The PDK used here is ASAP7 with modified .lib files: the timing, capacitance and power values were changed, while the .lef, .gds and wire RC files are unchanged. All results below are for the modified .lib, and differ from what the original PDK gives.

==> src/rtl/paddle_ctrl.sv <==
// Pong paddle controller: encoder decode, per-frame step accumulation,
// saturated position update and a CENTER/HOLD/RUN game-phase FSM.
module paddle_ctrl #(
    parameter int PMIN    = 5,
    parameter int PMAX    = 58,
    parameter int PCENTER = 28,
    parameter int ACC_W   = 4
) (
    input  logic       clk,
    input  logic       reset,
    input  logic       enc1a,
    input  logic       enc1b,
    input  logic       enc2a,
    input  logic       enc2b,
    input  logic       reset_game,
    input  logic       freeze,
    input  logic       tick,
    output logic [5:0] p1y,
    output logic [5:0] p2y,
    output logic       upd,
    output logic       running
);

    localparam logic [1:0] S_CENTER = 2'd0;
    localparam logic [1:0] S_HOLD   = 2'd1;
    localparam logic [1:0] S_RUN    = 2'd2;

    localparam int AMAX = 2 ** (ACC_W - 1) - 1;
    localparam logic signed [ACC_W-1:0] ACC_MAX = ACC_W'(AMAX);
    localparam logic signed [ACC_W-1:0] ACC_MIN = ACC_W'(-AMAX);
    localparam logic signed [ACC_W-1:0] ACC_ONE = ACC_W'(1);
    localparam logic signed [ACC_W-1:0] ACC_NEG = ACC_W'(-1);
    localparam logic signed [7:0] LO = 8'(PMIN);
    localparam logic signed [7:0] HI = 8'(PMAX);
    localparam logic [5:0] PC = 6'(PCENTER);

    logic [1:0] state;
    logic [3:0] sync1, sync2, hist;
    logic [3:0] rise;
    logic up1, dn1, up2, dn2;
    logic signed [ACC_W-1:0] acc1, acc2;
    logic signed [ACC_W-1:0] step1, step2;
    logic [5:0] n1, n2;

    // Saturating single-step add; steps past the limit are dropped.
    function automatic logic signed [ACC_W-1:0] acc_add(
        input logic signed [ACC_W-1:0] a,
        input logic up,
        input logic dn
    );
        logic signed [ACC_W-1:0] r;
        r = a;
        if (up && !dn && a != ACC_MAX) r = a + ACC_ONE;
        if (dn && !up && a != ACC_MIN) r = a - ACC_ONE;
        return r;
    endfunction

    // Single step as an accumulator value, used when a tick restarts it.
    function automatic logic signed [ACC_W-1:0] step_of(
        input logic up,
        input logic dn
    );
        logic signed [ACC_W-1:0] r;
        r = '0;
        if (up && !dn) r = ACC_ONE;
        if (dn && !up) r = ACC_NEG;
        return r;
    endfunction

    // Position plus signed offset, clamped to the playfield in 8-bit signed.
    function automatic logic [5:0] apply(
        input logic [5:0] p,
        input logic signed [ACC_W-1:0] a
    );
        logic signed [7:0] sum;
        logic signed [7:0] r;
        sum = $signed({2'b00, p}) + $signed(8'(a));
        r = sum;
        if (sum < LO) r = LO;
        if (sum > HI) r = HI;
        return 6'(r);
    endfunction

    // Two-flop synchroniser followed by a history flop for edge detection.
    always_ff @(posedge clk or negedge reset) begin
        if (!reset) begin
            sync1 <= '0;
            sync2 <= '0;
            hist  <= '0;
        end else begin
            sync1 <= {enc2b, enc2a, enc1b, enc1a};
            sync2 <= sync1;
            hist  <= sync2;
        end
    end

    assign rise  = sync2 & ~hist;
    assign up1   = rise[0] & ~sync2[1];
    assign dn1   = rise[1] & ~sync2[0];
    assign up2   = rise[2] & ~sync2[3];
    assign dn2   = rise[3] & ~sync2[2];
    assign step1 = step_of(up1, dn1);
    assign step2 = step_of(up2, dn2);
    assign n1    = apply(p1y, acc1);
    assign n2    = apply(p2y, acc2);

    assign running = (state == S_RUN);

    // Game-phase FSM with accumulators, positions and the update pulse.
    always_ff @(posedge clk or negedge reset) begin
        if (!reset) begin
            state <= S_CENTER;
            p1y   <= PC;
            p2y   <= PC;
            acc1  <= '0;
            acc2  <= '0;
            upd   <= 1'b0;
        end else begin
            upd <= 1'b0;
            if (reset_game) begin
                state <= S_CENTER;
                p1y   <= PC;
                p2y   <= PC;
                acc1  <= '0;
                acc2  <= '0;
                upd   <= (p1y != PC) || (p2y != PC);
            end else begin
                unique case (state)
                    S_CENTER: begin
                        p1y   <= PC;
                        p2y   <= PC;
                        acc1  <= '0;
                        acc2  <= '0;
                        state <= S_HOLD;
                    end
                    S_HOLD: begin
                        acc1 <= '0;
                        acc2 <= '0;
                        if (tick && !freeze) state <= S_RUN;
                    end
                    S_RUN: begin
                        if (freeze) begin
                            state <= S_HOLD;
                            acc1  <= '0;
                            acc2  <= '0;
                        end else if (tick) begin
                            p1y  <= n1;
                            p2y  <= n2;
                            acc1 <= step1;
                            acc2 <= step2;
                            upd  <= (n1 != p1y) || (n2 != p2y);
                        end else begin
                            acc1 <= acc_add(acc1, up1, dn1);
                            acc2 <= acc_add(acc2, up2, dn2);
                        end
                    end
                    default: state <= S_CENTER;
                endcase
            end
        end
    end

endmodule
==> config.mk <==
export PLATFORM = asap7
export DESIGN_NAME = paddle_ctrl
export DESIGN_NICKNAME = d
export VERILOG_FILES = /design/src/rtl/paddle_ctrl.sv
export SDC_FILE = /design/constraint.sdc
export NUM_CORES = 1
export LEC_CHECK = 0
export BUFFER_PORTS_ARGS = -buffer_cell BUFx4_ASAP7_75t_R
export CAP_MARGIN = 5
export CORE_AREA = 1.5 1.5 10.7 10.9
export CORNER = TC
export CTS_BUF_LIST = BUFx4_ASAP7_75t_R
export CTS_CLUSTER_SIZE = 25
export DETAILED_ROUTE_END_ITERATION = 12
export DIE_AREA = 0 0 12.2 12.4
export PLACE_DENSITY = 0.78
export SETUP_SLACK_MARGIN = 20.0
export SYNTH_ARGS = -nofsm -noshare
export SYNTH_HDL_FRONTEND = slang
export SYNTH_SLANG_ARGS = --single-unit
export TC_NLDM_LIB_FILES = /design/modified/asap7sc7p5t_AO_RVT_TT_nldm_211120.lib /design/modified/asap7sc7p5t_INVBUF_RVT_TT_nldm_220122.lib /design/modified/asap7sc7p5t_OA_RVT_TT_nldm_211120.lib /design/modified/asap7sc7p5t_SIMPLE_RVT_TT_nldm_211120.lib /design/modified/asap7sc7p5t_SEQ_RVT_TT_nldm_220123.lib
==> constraint.sdc <==
# times in ps, capacitances in fF
create_clock -name clk -period 790 [get_ports clk]
set_input_delay 79 -clock clk [delete_from_list [all_inputs] [get_ports clk]]
set_output_delay 79 -clock clk [all_outputs]
set_load 2 [all_outputs]
==> asap7_excerpts/config.mk <==
# Some lines of asap7/config.mk
# The design's config.mk overrides what is set with ?=.
export DONT_USE_CELLS          = *x1p*_ASAP7* *xp*_ASAP7*
export DONT_USE_CELLS          += SDF* ICG*
export IO_PLACER_H             ?= M4
export IO_PLACER_V             ?= M5
export MIN_ROUTING_LAYER       ?= M2
export MIN_CLK_ROUTING_LAYER   ?= M4
export MAX_ROUTING_LAYER       ?= M7
==> asap7_excerpts/tech.lef <==
# Some lines of asap7/lef/asap7_tech_1x_201209.lef
LAYER M2
  TYPE ROUTING ;
  DIRECTION HORIZONTAL ;
  WIDTH 0.018 ;
  PITCH 0.045 0.036 ;
END M2
LAYER M3
  TYPE ROUTING ;
  DIRECTION VERTICAL ;
  PITCH 0.036 ;
  WIDTH 0.018 ;
END M3
LAYER M4
  TYPE ROUTING ;
  DIRECTION HORIZONTAL ;
  PITCH 0.048 ;
  WIDTH 0.024 ;
END M4
LAYER M5
  TYPE ROUTING ;
  DIRECTION VERTICAL ;
  PITCH 0.048 ;
  WIDTH 0.024 ;
END M5
LAYER M6
  TYPE ROUTING ;
  DIRECTION HORIZONTAL ;
  PITCH 0.064 ;
  WIDTH 0.032 ;
END M6
LAYER M7
  TYPE ROUTING ;
  DIRECTION VERTICAL ;
  PITCH 0.064 ;
  WIDTH 0.032 ;
  TYPE ROUTING ;
  DIRECTION VERTICAL ;
END M7
# Some lines of asap7/lef/asap7sc7p5t_28_R_1x_220121a.lef
SITE asap7sc7p5t
  CLASS CORE ;
  SIZE 0.054 BY 0.270 ;
END asap7sc7p5t
==> asap7_excerpts/setRC.tcl <==
# Some lines of asap7/setRC.tcl
# kohm/um and fF/um, for estimates until the routed wires are extracted.
set_layer_rc -layer M2 -resistance 4.62311E-02 -capacitance 1.84542E-01
set_layer_rc -layer M3 -resistance 3.63251E-02 -capacitance 1.53955E-01
set_layer_rc -layer M4 -resistance 2.03083E-02 -capacitance 1.89434E-01
set_layer_rc -layer M5 -resistance 1.93005E-02 -capacitance 1.71593E-01
set_layer_rc -layer M6 -resistance 1.18619E-02 -capacitance 1.76146E-01
set_layer_rc -layer M7 -resistance 1.25311E-02 -capacitance 1.47030E-01
set_wire_rc -signal -resistance 3.23151E-02 -capacitance 1.73323E-01
set_wire_rc -clock -resistance 5.13971E-02 -capacitance 1.44549E-01
==> asap7_excerpts/modified/cells.lib <==
/* modified .lib: these are not the original PDK's values */
/* Excerpt of the modified library that the flow read. It holds, for a selection of cell families,
   the type with the most total area after synthesis of the first run. Some cells of the worst setup
   path after synthesis of the first run are included. Some of that path's arcs have their delay
   table, with only the index points near the path's slews and loads. Of an arc's conditions, only
   those that set its delay on the path are kept. Further tables are examples, with their first few
   index points only. Units and nominal conditions, the same in each file, are given once.
   Everything else is left out. */
/* /design/modified/asap7sc7p5t_AO_RVT_TT_nldm_211120.lib (modified) */
library (asap7sc7p5t_AO_RVT_TT_nldm_211120) {
  delay_model : table_lookup;
  capacitive_load_unit (1,ff);
  leakage_power_unit : "1pW";
  time_unit : "1ps";
  voltage_unit : "1V";
  nom_voltage : 0.7;
  lu_table_template (delay_template_7x7_x1) {
    variable_1 : input_net_transition;
    variable_2 : total_output_net_capacitance;
  }
  power_lut_template (power_template_7x7_x1) {
    variable_1 : input_transition_time;
    variable_2 : total_output_net_capacitance;
  }
  cell (AO21x1_ASAP7_75t_R) {
    area : 0.08748;
    leakage_power () {
      value : 131.04;
    }
    pin (Y) {
      direction : output;
      function : "(A1 * A2) + (B)";
      internal_power () {
        related_pin : "B";
        when : "(!A1 * !A2)";
        rise_power (power_template_7x7_x1) {
          index_1 ("5, 10, 20");
          index_2 ("0.72, 1.44");
          values ( \
            "0.106126, 0.110382", \
            "0.101758, 0.105774", \
            "0.0974778, 0.100863" \
          );
        }
      }
    }
    pin (A1) {
      direction : input;
      capacitance : 0.511543;
    }
    pin (A2) {
      direction : input;
      capacitance : 0.524418;
    }
    pin (B) {
      direction : input;
      capacitance : 0.525078;
    }
  }
  cell (AO32x1_ASAP7_75t_R) {
    area : 0.11664;
    pin (Y) {
      direction : output;
      function : "(A1 * A2 * A3) + (B1 * B2)";
      timing () {
        related_pin : "B1";
        timing_sense : positive_unate;
        timing_type : combinational;
        when : "(A1 * A2 * !A3 * B2)";
        cell_rise (delay_template_7x7_x1) {
          index_1 ("40, 80");
          index_2 ("0.72, 1.44, 2.88");
          values ( \
            "41.3461, 46.3476, 54.7478", \
            "50.9336, 56.1116, 64.7464" \
          );
        }
      }
    }
    pin (A1) {
      direction : input;
      capacitance : 0.462207;
    }
    pin (A2) {
      direction : input;
      capacitance : 0.383522;
    }
    pin (A3) {
      direction : input;
      capacitance : 0.428101;
    }
    pin (B1) {
      direction : input;
      capacitance : 0.407607;
    }
    pin (B2) {
      direction : input;
      capacitance : 0.369042;
    }
  }
}
/* /design/modified/asap7sc7p5t_INVBUF_RVT_TT_nldm_220122.lib (modified) */
library (asap7sc7p5t_INVBUF_RVT_TT_nldm_211120) {
  lu_table_template (delay_template_7x7_x1) {
    variable_1 : input_net_transition;
    variable_2 : total_output_net_capacitance;
  }
  cell (BUFx2_ASAP7_75t_R) {
    area : 0.0729;
    leakage_power () {
      value : 178.718;
    }
    pin (Y) {
      direction : output;
      function : "A";
    }
    pin (A) {
      direction : input;
      capacitance : 0.646478;
    }
  }
  cell (BUFx6f_ASAP7_75t_R) {
    area : 0.1458;
    pin (Y) {
      direction : output;
      function : "A";
      timing () {
        related_pin : "A";
        timing_sense : positive_unate;
        timing_type : combinational;
        cell_fall (delay_template_7x7_x1) {
          index_1 ("20, 40, 80, 160");
          index_2 ("5.76, 11.52");
          values ( \
            "25.592, 29.6989", \
            "32.2665, 36.5161", \
            "41.5435, 45.9704", \
            "54.1253, 58.9656" \
          );
        }
      }
    }
    pin (A) {
      direction : input;
      capacitance : 1.45547;
    }
  }
  cell (INVx1_ASAP7_75t_R) {
    area : 0.04374;
    leakage_power () {
      value : 41.9502;
    }
    pin (Y) {
      direction : output;
      function : "!A";
      timing () {
        related_pin : "A";
        timing_sense : negative_unate;
        timing_type : combinational;
        cell_rise (delay_template_7x7_x1) {
          index_1 ("5, 10");
          index_2 ("0.72, 1.44");
          values ( \
            "11.0514, 15.746", \
            "13.919, 18.5854" \
          );
        }
      }
    }
    pin (A) {
      direction : input;
      capacitance : 0.564134;
    }
  }
}
/* /design/modified/asap7sc7p5t_OA_RVT_TT_nldm_211120.lib (modified) */
library (asap7sc7p5t_OA_RVT_TT_nldm_211120) {
  lu_table_template (delay_template_7x7_x1) {
    variable_1 : input_net_transition;
    variable_2 : total_output_net_capacitance;
  }
  cell (OA21x2_ASAP7_75t_R) {
    area : 0.10206;
    leakage_power () {
      value : 144.036;
    }
    pin (Y) {
      direction : output;
      function : "(A1 * B) + (A2 * B)";
    }
    pin (A1) {
      direction : input;
      capacitance : 0.643433;
    }
    pin (A2) {
      direction : input;
      capacitance : 0.678474;
    }
    pin (B) {
      direction : input;
      capacitance : 0.664279;
    }
  }
  cell (OAI22x1_ASAP7_75t_R) {
    area : 0.1458;
    pin (Y) {
      direction : output;
      function : "(!A1 * !A2) + (!B1 * !B2)";
      timing () {
        related_pin : "B2";
        timing_sense : negative_unate;
        timing_type : combinational;
        when : "(A1 * A2 * !B1)";
        cell_rise (delay_template_7x7_x1) {
          index_1 ("10, 20, 40");
          index_2 ("2.88, 5.76");
          values ( \
            "38.6231, 58.1296", \
            "44.2677, 63.7806", \
            "55.9845, 75.5945" \
          );
        }
      }
    }
    pin (A1) {
      direction : input;
      capacitance : 1.24151;
    }
    pin (A2) {
      direction : input;
      capacitance : 1.40151;
    }
    pin (B1) {
      direction : input;
      capacitance : 1.13535;
    }
    pin (B2) {
      direction : input;
      capacitance : 1.30128;
    }
  }
}
/* /design/modified/asap7sc7p5t_SIMPLE_RVT_TT_nldm_211120.lib (modified) */
library (asap7sc7p5t_SIMPLE_RVT_TT_nldm_211120) {
  lu_table_template (delay_template_7x7_x1) {
    variable_1 : input_net_transition;
    variable_2 : total_output_net_capacitance;
  }
  power_lut_template (power_template_7x7_x1) {
    variable_1 : input_transition_time;
    variable_2 : total_output_net_capacitance;
  }
  cell (AND2x2_ASAP7_75t_R) {
    area : 0.08748;
    leakage_power () {
      value : 143.795;
    }
    pin (Y) {
      direction : output;
      function : "(A * B)";
      timing () {
        related_pin : "A";
        timing_sense : positive_unate;
        timing_type : combinational;
        cell_rise (delay_template_7x7_x1) {
          index_1 ("5, 10");
          index_2 ("1.44, 2.88");
          values ( \
            "23.3497, 27.6554", \
            "24.8052, 29.0979" \
          );
        }
      }
    }
    pin (A) {
      direction : input;
      capacitance : 0.41566;
    }
    pin (B) {
      direction : input;
      capacitance : 0.452637;
    }
  }
  cell (FAx1_ASAP7_75t_R) {
    area : 0.20412;
    leakage_power () {
      value : 203.701;
    }
    pin (CON) {
      direction : output;
      function : "(!A * !B) + (!A * !CI) + (!B * !CI)";
      timing () {
        related_pin : "CI";
        timing_sense : negative_unate;
        timing_type : combinational;
        when : "(!A * B)";
        cell_rise (delay_template_7x7_x1) {
          index_1 ("5, 10, 20, 40");
          index_2 ("1.44, 2.88");
          values ( \
            "33.8587, 49.7341", \
            "35.9699, 51.8583", \
            "40.2861, 56.1528", \
            "49.4616, 65.3358" \
          );
        }
      }
    }
    pin (SN) {
      direction : output;
      function : "(A * B * !CI) + (A * !B * CI) + (!A * B * CI) + (!A * !B * !CI)";
    }
    pin (A) {
      direction : input;
      capacitance : 1.60772;
    }
    pin (B) {
      direction : input;
      capacitance : 1.7571;
    }
    pin (CI) {
      direction : input;
      capacitance : 1.31512;
    }
  }
  cell (NAND2x1_ASAP7_75t_R) {
    area : 0.08748;
    leakage_power () {
      value : 90.3231;
    }
    pin (Y) {
      direction : output;
      function : "(!A) + (!B)";
      timing () {
        related_pin : "A";
        timing_sense : negative_unate;
        timing_type : combinational;
        cell_rise (delay_template_7x7_x1) {
          index_1 ("5, 10, 20");
          index_2 ("0.72, 1.44");
          values ( \
            "11.6224, 14.9423", \
            "13.5436, 16.9725", \
            "17.6408, 21.005" \
          );
        }
      }
    }
    pin (A) {
      direction : input;
      capacitance : 1.23773;
    }
    pin (B) {
      direction : input;
      capacitance : 1.23791;
    }
  }
  cell (NOR2x1_ASAP7_75t_R) {
    area : 0.08748;
    leakage_power () {
      value : 59.0852;
    }
    pin (Y) {
      direction : output;
      function : "(!A * !B)";
      timing () {
        related_pin : "A";
        timing_sense : negative_unate;
        timing_type : combinational;
        cell_rise (delay_template_7x7_x1) {
          index_1 ("5, 10");
          index_2 ("0.72, 1.44, 2.88");
          values ( \
            "14.529, 18.9211, 27.5735", \
            "16.8828, 21.3095, 30.007" \
          );
        }
      }
    }
    pin (A) {
      direction : input;
      capacitance : 1.19162;
    }
    pin (B) {
      direction : input;
      capacitance : 1.21044;
    }
  }
  cell (OR2x4_ASAP7_75t_R) {
    area : 0.11664;
    pin (Y) {
      direction : output;
      function : "(A) + (B)";
      timing () {
        related_pin : "B";
        timing_sense : positive_unate;
        timing_type : combinational;
        cell_fall (delay_template_7x7_x1) {
          index_1 ("10, 20, 40");
          index_2 ("2.88, 5.76");
          values ( \
            "49.0052, 54.9194", \
            "53.4905, 59.4019", \
            "63.3094, 69.1704" \
          );
        }
      }
    }
    pin (A) {
      direction : input;
      capacitance : 0.459934;
    }
    pin (B) {
      direction : input;
      capacitance : 0.473157;
    }
  }
  cell (OR3x1_ASAP7_75t_R) {
    area : 0.08748;
    leakage_power () {
      value : 66.187;
    }
    pin (Y) {
      direction : output;
      function : "(A) + (B) + (C)";
    }
    pin (A) {
      direction : input;
      capacitance : 0.538273;
    }
    pin (B) {
      direction : input;
      capacitance : 0.503286;
    }
    pin (C) {
      direction : input;
      capacitance : 0.503547;
    }
  }
  cell (TIEHIx1_ASAP7_75t_R) {
    area : 0.04374;
    leakage_power () {
      value : 0.806686;
    }
    pin (H) {
      direction : output;
      function : "1";
    }
  }
  cell (XNOR2x2_ASAP7_75t_R) {
    area : 0.16038;
    leakage_power () {
      value : 245.998;
    }
    pin (Y) {
      direction : output;
      function : "(A * B) + (!A * !B)";
      timing () {
        related_pin : "B";
        timing_sense : positive_unate;
        timing_type : combinational;
        when : "A";
        cell_rise (delay_template_7x7_x1) {
          index_1 ("40, 80, 160");
          index_2 ("1.44, 2.88");
          values ( \
            "52.4999, 58.5455", \
            "65.4188, 71.5843", \
            "83.1435, 89.6789" \
          );
        }
      }
      internal_power () {
        related_pin : "B";
        when : "!A";
        rise_power (power_template_7x7_x1) {
          index_1 ("5, 10, 20");
          index_2 ("1.44, 2.88");
          values ( \
            "0.568042, 0.577134", \
            "0.563449, 0.572164", \
            "0.556686, 0.565401" \
          );
        }
      }
    }
    pin (A) {
      direction : input;
      capacitance : 0.836483;
    }
    pin (B) {
      direction : input;
      capacitance : 0.808699;
    }
  }
}
/* /design/modified/asap7sc7p5t_SEQ_RVT_TT_nldm_220123.lib (modified) */
library (asap7sc7p5t_SEQ_RVT_TT_nldm_220123) {
  lu_table_template (delay_template_7x7) {
    variable_1 : input_net_transition;
    variable_2 : total_output_net_capacitance;
  }
  power_lut_template (passive_power_template_7x1) {
    variable_1 : input_transition_time;
  }
  cell (DFFASRHQNx1_ASAP7_75t_R) {
    area : 0.37908;
    leakage_power () {
      value : 398.206;
    }
    pin (QN) {
      direction : output;
      function : "IQN";
      timing () {
        related_pin : "CLK";
        timing_sense : non_unate;
        timing_type : rising_edge;
        cell_fall (delay_template_7x7) {
          index_1 ("5, 10");
          index_2 ("1.44, 2.88, 5.76");
          values ( \
            "70.3409, 81.3315, 97.5808", \
            "72.4281, 83.4239, 99.6731" \
          );
        }
      }
    }
    pin (CLK) {
      direction : input;
      capacitance : 0.518447;
      internal_power () {
        when : "(!D * !RESETN * !SETN * !QN)";
        rise_power (passive_power_template_7x1) {
          index_1 ("5, 10");
          values ( \
            "0.272354, 0.26939" \
          );
        }
      }
    }
    pin (D) {
      direction : input;
      capacitance : 0.62908;
    }
    pin (RESETN) {
      direction : input;
      capacitance : 0.828565;
    }
    pin (SETN) {
      direction : input;
      capacitance : 1.20898;
    }
    ff (IQN,IQNN) {
      clear : "!SETN";
      clocked_on : "CLK";
      next_state : "!D";
      preset : "!RESETN";
    }
  }
}
The following results are with the modified .lib, not the original.
# The excerpt's cells in the synthesized netlist of the first run
# synth_cell_usage
cell_type,count,area_um2
DFFASRHQNx1,35,13.268
XNOR2x2,16,2.566
AO21x1,28,2.449
OA21x2,20,2.041
INVx1,39,1.706
AND2x2,18,1.575
NAND2x1,17,1.487
NOR2x1,12,1.050
OR3x1,12,1.050
BUFx2,13,0.948
AO32x1,8,0.933
OAI22x1,6,0.875
BUFx6f,5,0.729
FAx1,2,0.408
OR2x4,3,0.350
TIEHIx1,1,0.044
types not in the excerpt (33),109,13.414
all cells,344,44.892

# Worst setup path after synthesis of the first run, arc by arc
# OpenSTA, ideal clock, no wires.
# synth_path_start
path_kind,register to register
launch_clk_at_ps,0.0
# synth_arcs
cell_type,pins,edge_in_out,input_transition_ps,fanout,load_cap_fF,cell_delay_ps
DFFASRHQNx1,CLK -> QN,rise -> fall,0.0,3,2.98,79.8
BUFx6f,A -> Y,fall -> fall,46.9,10,8.26,35.7
OR2x2,A -> Y,fall -> fall,16.7,1,1.32,38.1
FAx1,CI -> CON,fall -> rise,17.8,3,2.22,47.9
XNOR2x2,B -> Y,rise -> rise,88.3,1,0.81,64.5
XNOR2x2,B -> Y,rise -> fall,19.2,3,1.64,61.3
OA21x2,B -> Y,fall -> fall,20.3,2,1.68,39.9
OR2x4,B -> Y,fall -> fall,21.6,3,3.15,54.8
OAI22x1,B2 -> Y,fall -> rise,23.1,6,3.54,50.5
AO32x1,B1 -> Y,rise -> rise,78.8,2,2.40,61.6
XNOR2x1,B -> Y,rise -> rise,36.9,1,0.42,39.9
OR5x1,C -> Y,rise -> rise,26.4,1,1.01,38.8
OA31x2,A2 -> Y,rise -> rise,20.5,1,0.63,49.4
# synth_capture
arrival_ps,662.3
t_required_ps,758.0
setup_slack_ps,95.7

The following results are with the modified .lib, not the original.
==> results.sh, run 1 <==
export IMPL_dpl_hpwl_um=643.8
export IMPL_ys_types=49
export IMPL_async_flop_share_pct=100.0
export IMPL_clk_latency_ps=62
export IMPL_hold_path_depth=1
export IMPL_start_util_pct=53.27
export IMPL_synth_cells=344
export IMPL_fin_setup_tns_ps=0
export IMPL_leakage_nw=48.68
export IMPL_yosysWarnings=1
export IMPL_finalPower_uw=84.91
export IMPL_wl_m2_um=293
export IMPL_yosys_most_used_dff="DFFASRHQNx1"
export IMPL_reg2reg_slack_ps=80
export IMPL_crit_type="flip-flop to flip-flop"
export IMPL_timing_hold_ws_ps=20.60
export IMPL_vias_per_cell=7.133
export IMPL_die_area_um2=151.3
export IMPL_ys_seq_elements=35
export IMPL_slew_headroom_pct=56.98
export IMPL_finalWeightedCongestion=0.5592
export IMPL_vias=3281
export IMPL_rr_worst_depth=11
export IMPL_rsz0062_at_grt="no"
export IMPL_drive_gt1_share_pct=34.69
export IMPL_end_kind="flip-flop"
export IMPL_netlist_area_um2=44.89
export IMPL_ctsResizeCount=0
export IMPL_root_buffer="BUFx4"
export IMPL_maxSlewViolCount=0
export IMPL_area_growth_pct=10.98
export IMPL_route_m4_wl_um=78
export IMPL_cts_buffers_inserted=5
export IMPL_r2r_start="p2y[0]"
export IMPL_diodes=0
export IMPL_cp_data_required_time_ps=830
export IMPL_dr_wl_m3_um=430
export IMPL_power_density_mw_per_mm2=1704
export IMPL_fp_coreArea_um2=84.27
export IMPL_worst_pin_slew_ps=137.7
export IMPL_die_h_um=12.40
export IMPL_outcome="completed"
export IMPL_die_w_um=12.20
export IMPL_startpoint_type="flip-flop"
export IMPL_drtIter0Drc=159
export IMPL_hold_path_class="primary input to flip-flop"
export IMPL_crit_arrival_ps=751
export IMPL_fp_row_count=34
export IMPL_port_buffers=22
export IMPL_synth_area_leader_cell="DFFASRHQNx1"
export IMPL_timing_final_crit_period_ps=710.5
export IMPL_max_freq_mhz=1408
export IMPL_synth_top_area_share_pct=29.56
export IMPL_postCtsSetupBuffers=0
export IMPL_r2r_end="upd"
export IMPL_cts_sinks=35
export IMPL_fin_util_pct=59.12
export IMPL_grt_max_degree=36
export IMPL_final_cells=460
export IMPL_wl_um=819
export IMPL_drc=0
export IMPL_ctsLongestPathBuffers=2
export IMPL_firstDrtPassIters=4
export IMPL_highest_layer="M5"
export IMPL_final_cell_mix="INVx1, DFFASRHQNx1, TIEHIx1"
export IMPL_grt_pass1_wl_mm=1.358
export IMPL_io_pins=23
export IMPL_htreeDepth=2
export IMPL_mostFrequentLayoutCell="INVx1"
export IMPL_hold_path_endpoint="sync1[1]"
export IMPL_grt_pass1_vias=3002
export IMPL_clk_pin_slew_worst_paths_ps=25
export IMPL_syn_area_per_cell_um2=0.1305
export IMPL_fin_skew_ps=3.914
export IMPL_worstHoldStart="enc1b"
export IMPL_place_inst=453
export IMPL_wl_per_cell_um=1.780
export IMPL_timing_max_cap_violations=0
export IMPL_synth_seq_area_share_pct=29.56
export IMPL_critPathMaxFanout=6
export IMPL_setup_violations=0
export IMPL_peakVddDrop_mv=1.057
export IMPL_drtAntennaViolNets=0
export IMPL_hold_viol=0
export IMPL_grt_use_total_pct=6.677
export IMPL_fin_nets=403
export IMPL_post_route_period_util_pct=89.93
export IMPL_ctsHoldBuffers=0
export IMPL_ys_top_cells_by_area="DFFASRHQNx1, XNOR2x2, AO21x1"
export IMPL_cts_tree="done"
export IMPL_grt_overflow_total=0
==> cells by family (layout without fill, tap and decap cells) <==
group                      count (synthesis)  count (layout)  synth area share (%)
xor gates and xnor gates                  21              21                 7.535
adders and majority gates                  7               7                 2.436
buffers and inverters                     63              77                 8.542
other                                      1              35               0.09743
DFF                                       35              35                 29.56
AOI/OAI and AO/OA                        107             107                 28.61
and+or+nand+nor                          110             110                 23.22
==> Yosys cell counts, types with 3 or more instances <==
library cell / number
AND2x2: 18
AND3x1: 18
AO21x1: 28
AO221x1: 3
AO32x1: 8
AOI211x1: 3
AOI21x1: 10
AOI22x1: 3
BUFx2: 13
BUFx6f: 5
DFFASRHQNx1: 35
INVx1: 39
INVx2: 3
MAJx2: 3
NAND2x1: 17
NAND3x1: 3
NOR2x1: 12
OA211x2: 8
OA21x2: 20
OA22x2: 3
OA31x2: 3
OAI21x1: 4
OAI22x1: 6
OR2x2: 6
OR2x4: 3
OR3x1: 12
OR4x1: 9
OR4x2: 3
XNOR2x2: 16
XOR2x2: 4
==> final cells by class <==
cell class                      instances  area [µm²]
Tap cell                               68       1.983
Fill cell                             451       34.45
Multi-Input combinational cell        245       27.75
Timing Repair Buffer                   28       2.770
Sequential cell                        35       13.27
Clock inverter                          2      0.1312
Inverter                               42       1.881
Tie cell                               35       1.531
Clock buffer                            5      0.5103
==> how the worst max path moves through the flow <==
| stage | from | to | slack, ps | depth (start not counted) |
|---|---|---|---|---|
| 2_1_floorplan | acc2[0] | upd | 96 | 12 |
| 3_3_place_gp | p2y[0] | upd | 91 | 11 |
| 3_5_place_dp | p2y[0] | upd | 83 | 11 |
| 4_1_cts | p2y[0] | upd | 81 | 11 |
| 5_1_grt | p1y[0] | upd | 64 | 11 |
| 6_report | p2y[0] | upd | 80 | 11 |
==> registers in the layout, indices dropped and copies added (netlist names) <==
register,count
acc1,4
acc2,4
hist,4
p1y,6
p2y,6
state,2
sync1,4
sync2,4
upd,1
==> stage by stage <==
| step | setup slack [ps] | cell area [µm²] |
|---|---|---|
| 4_1_cts | 81.34 | 49.82 |
| 3_3_place_gp | 91.16 | 49.18 |
| 3_5_place_dp | 82.72 | 49.18 |
| 2_1_floorplan | 95.66 | 46.38 |
| 6_report | 79.55 | 49.82 |
| 5_1_grt | 63.55 | 49.82 |
==> routing by layer <==
| layer | GRT usage, % | vias up |
|---|---|---|
| M1 | - | 1273 |
| M5 | 1.151 | 0 |
| M6 | 0 | 0 |
| M2 | 14.80 | 1814 |
| M7 | 0 | - |
| M3 | 14.52 | 174 |
| M4 | 1.755 | 20 |
==> power breakdown <==
| group | switching [mW] | leakage, nW | internal (mW) |
|---|---|---|---|
| registers | 0.000666 | 8.05 | 0.0376 |
| clock network | 0.0189 | 0.887 | 0.0158 |
| logic | 0.00657 | 39.7 | 0.00543 |
| total | 0.0261 | 48.7 | 0.0588 |
==> worst max-delay path, stage by stage, from the launching register on <==
cell	delay, ps
DFFASRHQNx1	98
OR2x2	55
FAx1	51
XNOR2x2	66
XNOR2x2	63
OA21x2	42
OR2x4	56
OAI22x1	56
AO32x1	65
XNOR2x1	41
OR5x1	44
OA31x2	51
Note: power is estimated with default switching activity, not from simulation.
==> run 2, diff against run 1 <==
--- a/config.mk
+++ b/config.mk
@@ -10,10 +10,12 @@
 export CORE_AREA = 1.5 1.5 10.7 10.9
 export CORNER = TC
 export CTS_BUF_LIST = BUFx4_ASAP7_75t_R
+export CTS_CLUSTER_DIAMETER = 40
 export CTS_CLUSTER_SIZE = 25
 export DETAILED_ROUTE_END_ITERATION = 12
 export DIE_AREA = 0 0 12.2 12.4
 export PLACE_DENSITY = 0.78
+export REMOVE_ABC_BUFFERS = 1
 export SETUP_SLACK_MARGIN = 20.0
 export SYNTH_ARGS = -nofsm -noshare
 export SYNTH_HDL_FRONTEND = slang
The following results are with the modified .lib, not the original.
==> results.sh, run 2 (synthesis results as in run 1) <==
export IMPL_place_inst=454
export IMPL_slowest_delay_ps=98
export IMPL_rsz0062_at_grt="no"
export IMPL_cp_num_buf_inv=0
export IMPL_maxSlewViolCount=0
export IMPL_cp_data_required_time_ps=831
export IMPL_root_buffer="BUFx4"
export IMPL_power_density_mw_per_mm2=1707
export IMPL_mostFrequentLayoutCell="INVx1"
export IMPL_finalWeightedCongestion=0.5699
export IMPL_final_cells=461
export IMPL_peakVddDrop_mv=0.6630
export IMPL_die_w_um=12.20
export IMPL_fp_coreArea_um2=84.27
export IMPL_post_route_period_util_pct=90.08
export IMPL_fillers=465
export IMPL_hold_path_endpoint="sync1[2]"
export IMPL_clk_pin_slew_worst_paths_ps=25
export IMPL_clk_latency_ps=62
export IMPL_grt_max_degree=36
export IMPL_crit_path_frequent_cell="XNOR2x2"
export IMPL_dpl_hpwl_um=634
export IMPL_leakage_nw=48.95
export IMPL_drtAntennaViolNets=0
export IMPL_outcome="completed"
export IMPL_ctsResizeCount=0
export IMPL_ctsLongestPathBuffers=2
export IMPL_cts_tree="done"
export IMPL_diodes=0
export IMPL_setup_ws_ps=78.35
export IMPL_drtIter0Drc=123
export IMPL_vias=3330
export IMPL_placed_cell_area_um2=49.27
export IMPL_die_area_um2=151.3
export IMPL_slowest_stage="DFFASRHQNx1"
export IMPL_cp_top_family="compound AO/OA/AOI/OAI gates"
export IMPL_hold_path_class="primary input to flip-flop"
export IMPL_fin_nets=404
export IMPL_final_cell_mix="INVx1, DFFASRHQNx1, TIEHIx1"
export IMPL_io_pins=23
export IMPL_vias_per_cell=7.223
export IMPL_seq_area_um2=13.27
export IMPL_port_buffers=22
export IMPL_area_growth_pct=11.17
export IMPL_grt_use_total_pct=6.603
export IMPL_worstHoldStart="enc2a"
export IMPL_wl_per_cell_um=1.755
export IMPL_grt_pass1_vias=3044
export IMPL_dp_slack_ps=80.11
export IMPL_fp_row_count=34
export IMPL_r2r_end="upd"
export IMPL_crit_arrival_ps=753
export IMPL_worst_pin_slew_ps=138.9
export IMPL_max_freq_mhz=1405
export IMPL_rr_worst_depth=11
export IMPL_reg_largest_list="p1y x6, p2y x6"
export IMPL_fin_area_um2=49.91
export IMPL_startpoint_type="flip-flop"
export IMPL_cts_sinks=35
export IMPL_ctsHoldBuffers=0
export IMPL_wl_um=809
export IMPL_start_util_pct=53.27
export IMPL_cts_buffers_inserted=5
export IMPL_path_cells="OR2x2, FAx1, XNOR2x2, XNOR2x2, OA21x2, OR2x4, OAI22x1, AO32x1, XNOR2x1, OR5x1, OA31x2"
export IMPL_firstDrtPassIters=4
export IMPL_drc=0
export IMPL_timing_final_crit_period_ps=711.7
export IMPL_grt_pass1_wl_mm=1.362
export IMPL_die_h_um=12.40
export IMPL_drive_gt1_share_pct=34.86
export IMPL_slew_headroom_pct=56.58
export IMPL_htreeDepth=2
export IMPL_fin_setup_tns_ps=0
export IMPL_grt_overflow_total=0
export IMPL_fin_skew_ps=3.552
export IMPL_hold_viol=0
export IMPL_crit_type="flip-flop to flip-flop"
export IMPL_r2r_start="p2y[0]"
export IMPL_multiInputGateArea_um2=27.75
export IMPL_postCtsSetupBuffers=0
export IMPL_setup_violations=0
export IMPL_end_kind="flip-flop"
export IMPL_critPathMaxFanout=6
export IMPL_reg2reg_slack_ps=78
export IMPL_hold_path_depth=1
export IMPL_finalPower_uw=85.17
export IMPL_timing_max_cap_violations=0
[run 2: cell types whose count changed in the layout (fill, tap and decap cells not counted)]
cell	before	now
BUFx3	6	7
[run 2: metrics by stage]
| stage | hold WS (ps) | util (%) |
|---|---|---|
| floorplan | 46.73 | - |
| finish | 20.16 | 59.22 |
| detailed placement | 64.02 | 58.46 |
| global placement | 63.53 | 58.46 |
| global route | 17.24 | 59.22 |
| CTS | 19.45 | 59.22 |
[run 2: worst max-delay path by stage]
stage / depth (start not counted) / start / end
6_report: 11 / p2y[0] / upd
5_1_grt: 11 / p2y[0] / upd
4_1_cts: 11 / p2y[0] / upd
3_5_place_dp: 11 / p2y[0] / upd
3_3_place_gp: 11 / p2y[0] / upd
2_1_floorplan: 11 / acc2[0] / upd
[run 2: area by class of cell]
class	count	area share, %
Tap cell	68	3.973
Multi-Input combinational cell	245	55.59
Clock inverter	2	0.2629
Inverter	42	3.769
Tie cell	35	3.067
Sequential cell	35	26.58
Clock buffer	5	1.022
Timing Repair Buffer	29	5.726
[run 2: report_power, final]
group	internal [mW]	leakage (nW)	switching, mW	total (mW)
combinational	0.00543	40.0	0.00659	0.0121
clock	0.0158	0.887	0.0191	0.0349
sequential	0.0376	8.05	0.000682	0.0382
total	0.0588	48.9	0.0263	0.0852
[run 2: worst reg2reg max path, delay by kind of cell, from the launching register on]
kind,cells,stage delay [ps]
flops,1,98
fa+ha+maj,1,52
compound gates,4,214
simple gates,3,155
xor+xnor,3,172
[run 2: layer usage]
layer / global-route usage [%] / vias up / wire length [µm]
M1: - / 1275 / -
M2: 14.65 / 1815 / 290
M3: 14.09 / 220 / 418
M4: 2.174 / 20 / 87
M5: 1.014 / 0 / 13
M6: 0 / 0 / 0
M7: 0 / - / 0
==> run 3, diff against run 2 <==
--- a/config.mk
+++ b/config.mk
@@ -9,7 +9,6 @@
 export CAP_MARGIN = 5
 export CORE_AREA = 1.5 1.5 10.7 10.9
 export CORNER = TC
-export CTS_BUF_LIST = BUFx4_ASAP7_75t_R
 export CTS_CLUSTER_DIAMETER = 40
 export CTS_CLUSTER_SIZE = 25
 export DETAILED_ROUTE_END_ITERATION = 12
The following results are with the modified .lib, not the original.
==> results.sh, run 3 (synthesis results as in run 1) <==
export IMPL_outcome="completed"
export IMPL_fin_setup_tns_ps=0
export IMPL_slew_headroom_pct=56.55
export IMPL_vias=3337
export IMPL_fin_skew_ps=5.733
export IMPL_firstDrtPassIters=6
export IMPL_io_pins=23
export IMPL_grt_use_total_pct=6.608
export IMPL_cp_endpoint="upd"
export IMPL_port_buffers=22
export IMPL_fin_util_pct=59.19
export IMPL_grt_overflow_total=0
export IMPL_ctsLongestPathBuffers=2
export IMPL_drc=0
export IMPL_setup_violations=0
export IMPL_cts_buffers_inserted=5
export IMPL_rsz0062_at_grt="no"
export IMPL_final_cell_mix="INVx1, DFFASRHQNx1, TIEHIx1"
export IMPL_worst_pin_slew_ps=139.0
export IMPL_crit_arrival_ps=757
export IMPL_critPathLaunch="p2y[0]"
export IMPL_placed_cell_area_um2=49.27
export IMPL_setup_ws_ps=70.79
export IMPL_start_util_pct=53.27
export IMPL_fillers=462
export IMPL_cts_tree="done"
export IMPL_fp_coreArea_um2=84.27
export IMPL_diodes=0
export IMPL_hold_viol=0
export IMPL_post_route_period_util_pct=91.04
export IMPL_drtAntennaViolNets=0
export IMPL_grt_pass1_wl_mm=1.363
export IMPL_drtIter0Drc=135
export IMPL_r2r_end="upd"
export IMPL_leakage_nw=48.88
export IMPL_power_density_mw_per_mm2=1669
export IMPL_peakVddDrop_mv=0.5597
export IMPL_fin_nets=404
export IMPL_clk_latency_ps=60
export IMPL_fp_row_count=34
export IMPL_max_freq_mhz=1390
export IMPL_vias_per_cell=7.239
export IMPL_mostFrequentLayoutCell="INVx1"
export IMPL_cp_data_required_time_ps=828
export IMPL_drive_gt1_share_pct=34.86
export IMPL_fin_area_um2=49.88
export IMPL_ctsHoldBuffers=0
export IMPL_r2r_start="p2y[0]"
export IMPL_die_h_um=12.40
export IMPL_die_w_um=12.20
export IMPL_timing_final_crit_period_ps=719.2
export IMPL_root_buffer="BUFx2"
export IMPL_clk_pin_slew_worst_paths_ps=39
export IMPL_postCtsSetupBuffers=0
export IMPL_grt_max_degree=36
export IMPL_crit_type="flip-flop to flip-flop"
export IMPL_die_area_um2=151.3
export IMPL_wl_per_cell_um=1.753
export IMPL_grt_pass1_vias=3049
export IMPL_dp_slack_ps=80.11
export IMPL_rr_worst_depth=11
export IMPL_area_growth_pct=11.11
export IMPL_timing_max_cap_violations=0
export IMPL_startpoint_type="flip-flop"
export IMPL_reg_largest_list="p1y x6, p2y x6"
export IMPL_dpl_hpwl_um=634
export IMPL_cts_sinks=35
export IMPL_wl_um=808
export IMPL_finalWeightedCongestion=0.5699
export IMPL_maxSlewViolCount=0
export IMPL_ctsResizeCount=0
export IMPL_reg2reg_slack_ps=71
export IMPL_end_kind="flip-flop"
export IMPL_htreeDepth=2
export IMPL_critPathMaxFanout=6
export IMPL_hold_path_class="primary input to flip-flop"
==> run 3: cell count changes in the layout (fill, tap and decap cells not counted), sizes merged <==
cell	delta
INV	-1
BUF	+1
==> run 3: worst max-delay path: stages, from the launching register on <==
cell and delay [ps]:
DFFASRHQNx1 103, OR2x2 55, FAx1 52, XNOR2x2 67
XNOR2x2 62, OA21x2 42, OR2x4 56, OAI22x1 56
AO32x1 65, XNOR2x1 42, OR5x1 44, OA31x2 51
==> run 3: power breakdown <==
part           switching [mW]  internal [mW]
Combinational         0.00659        0.00543
Sequential           0.000681         0.0374
Clock                  0.0189         0.0143
==> run 3: cell type report <==
class                           count  area, µm²  area share, %
Clock buffer                        6     0.5395          1.082
Sequential cell                    35      13.27          26.60
Tie cell                           35      1.531          3.069
Clock inverter                      1    0.07290         0.1462
Tap cell                           68      1.983          3.975
Inverter                           42      1.881          3.771
Multi-Input combinational cell    245      27.75          55.63
Timing Repair Buffer               29      2.858          5.729
==> run 3: how the worst min path moves through the flow <==
stage	start	end	slack, ps	cells past startpoint
2_1_floorplan	reset	p1y[2]	47	0
3_3_place_gp	sync1[0]	sync2[0]	64	1
3_5_place_dp	sync1[2]	sync2[2]	64	1
4_1_cts	enc2a	sync1[2]	16	1
5_1_grt	enc2a	sync1[2]	12	1
6_report	enc2a	sync1[2]	18	1
==> run 3: metrics by stage <==
| stage | hold WS [ps] | power [mW] | cells |
|---|---|---|---|
| 2_1_floorplan | 46.73 | 0.04753 | 357 |
| 3_3_place_gp | 63.53 | 0.05128 | 454 |
| 3_5_place_dp | 64.02 | 0.05143 | 454 |
| 4_1_cts | 15.79 | 0.08382 | 461 |
| 5_1_grt | 12.08 | 0.08600 | 461 |
| 6_report | 17.55 | 0.08327 | 461 |
==> run 3: metal layers <==
layer / up-vias / routed length (µm) / track usage [%] / part of all wire [%]
M5: 0 / 12 / 1.014 / 1.5
M6: 0 / 0 / 0 / 0
M4: 18 / 92 / 2.174 / 11
M1: 1275 / - / - / -
M2: 1811 / 287 / 14.65 / 36
M3: 233 / 416 / 14.11 / 51
M7: - / 0 / 0 / 0
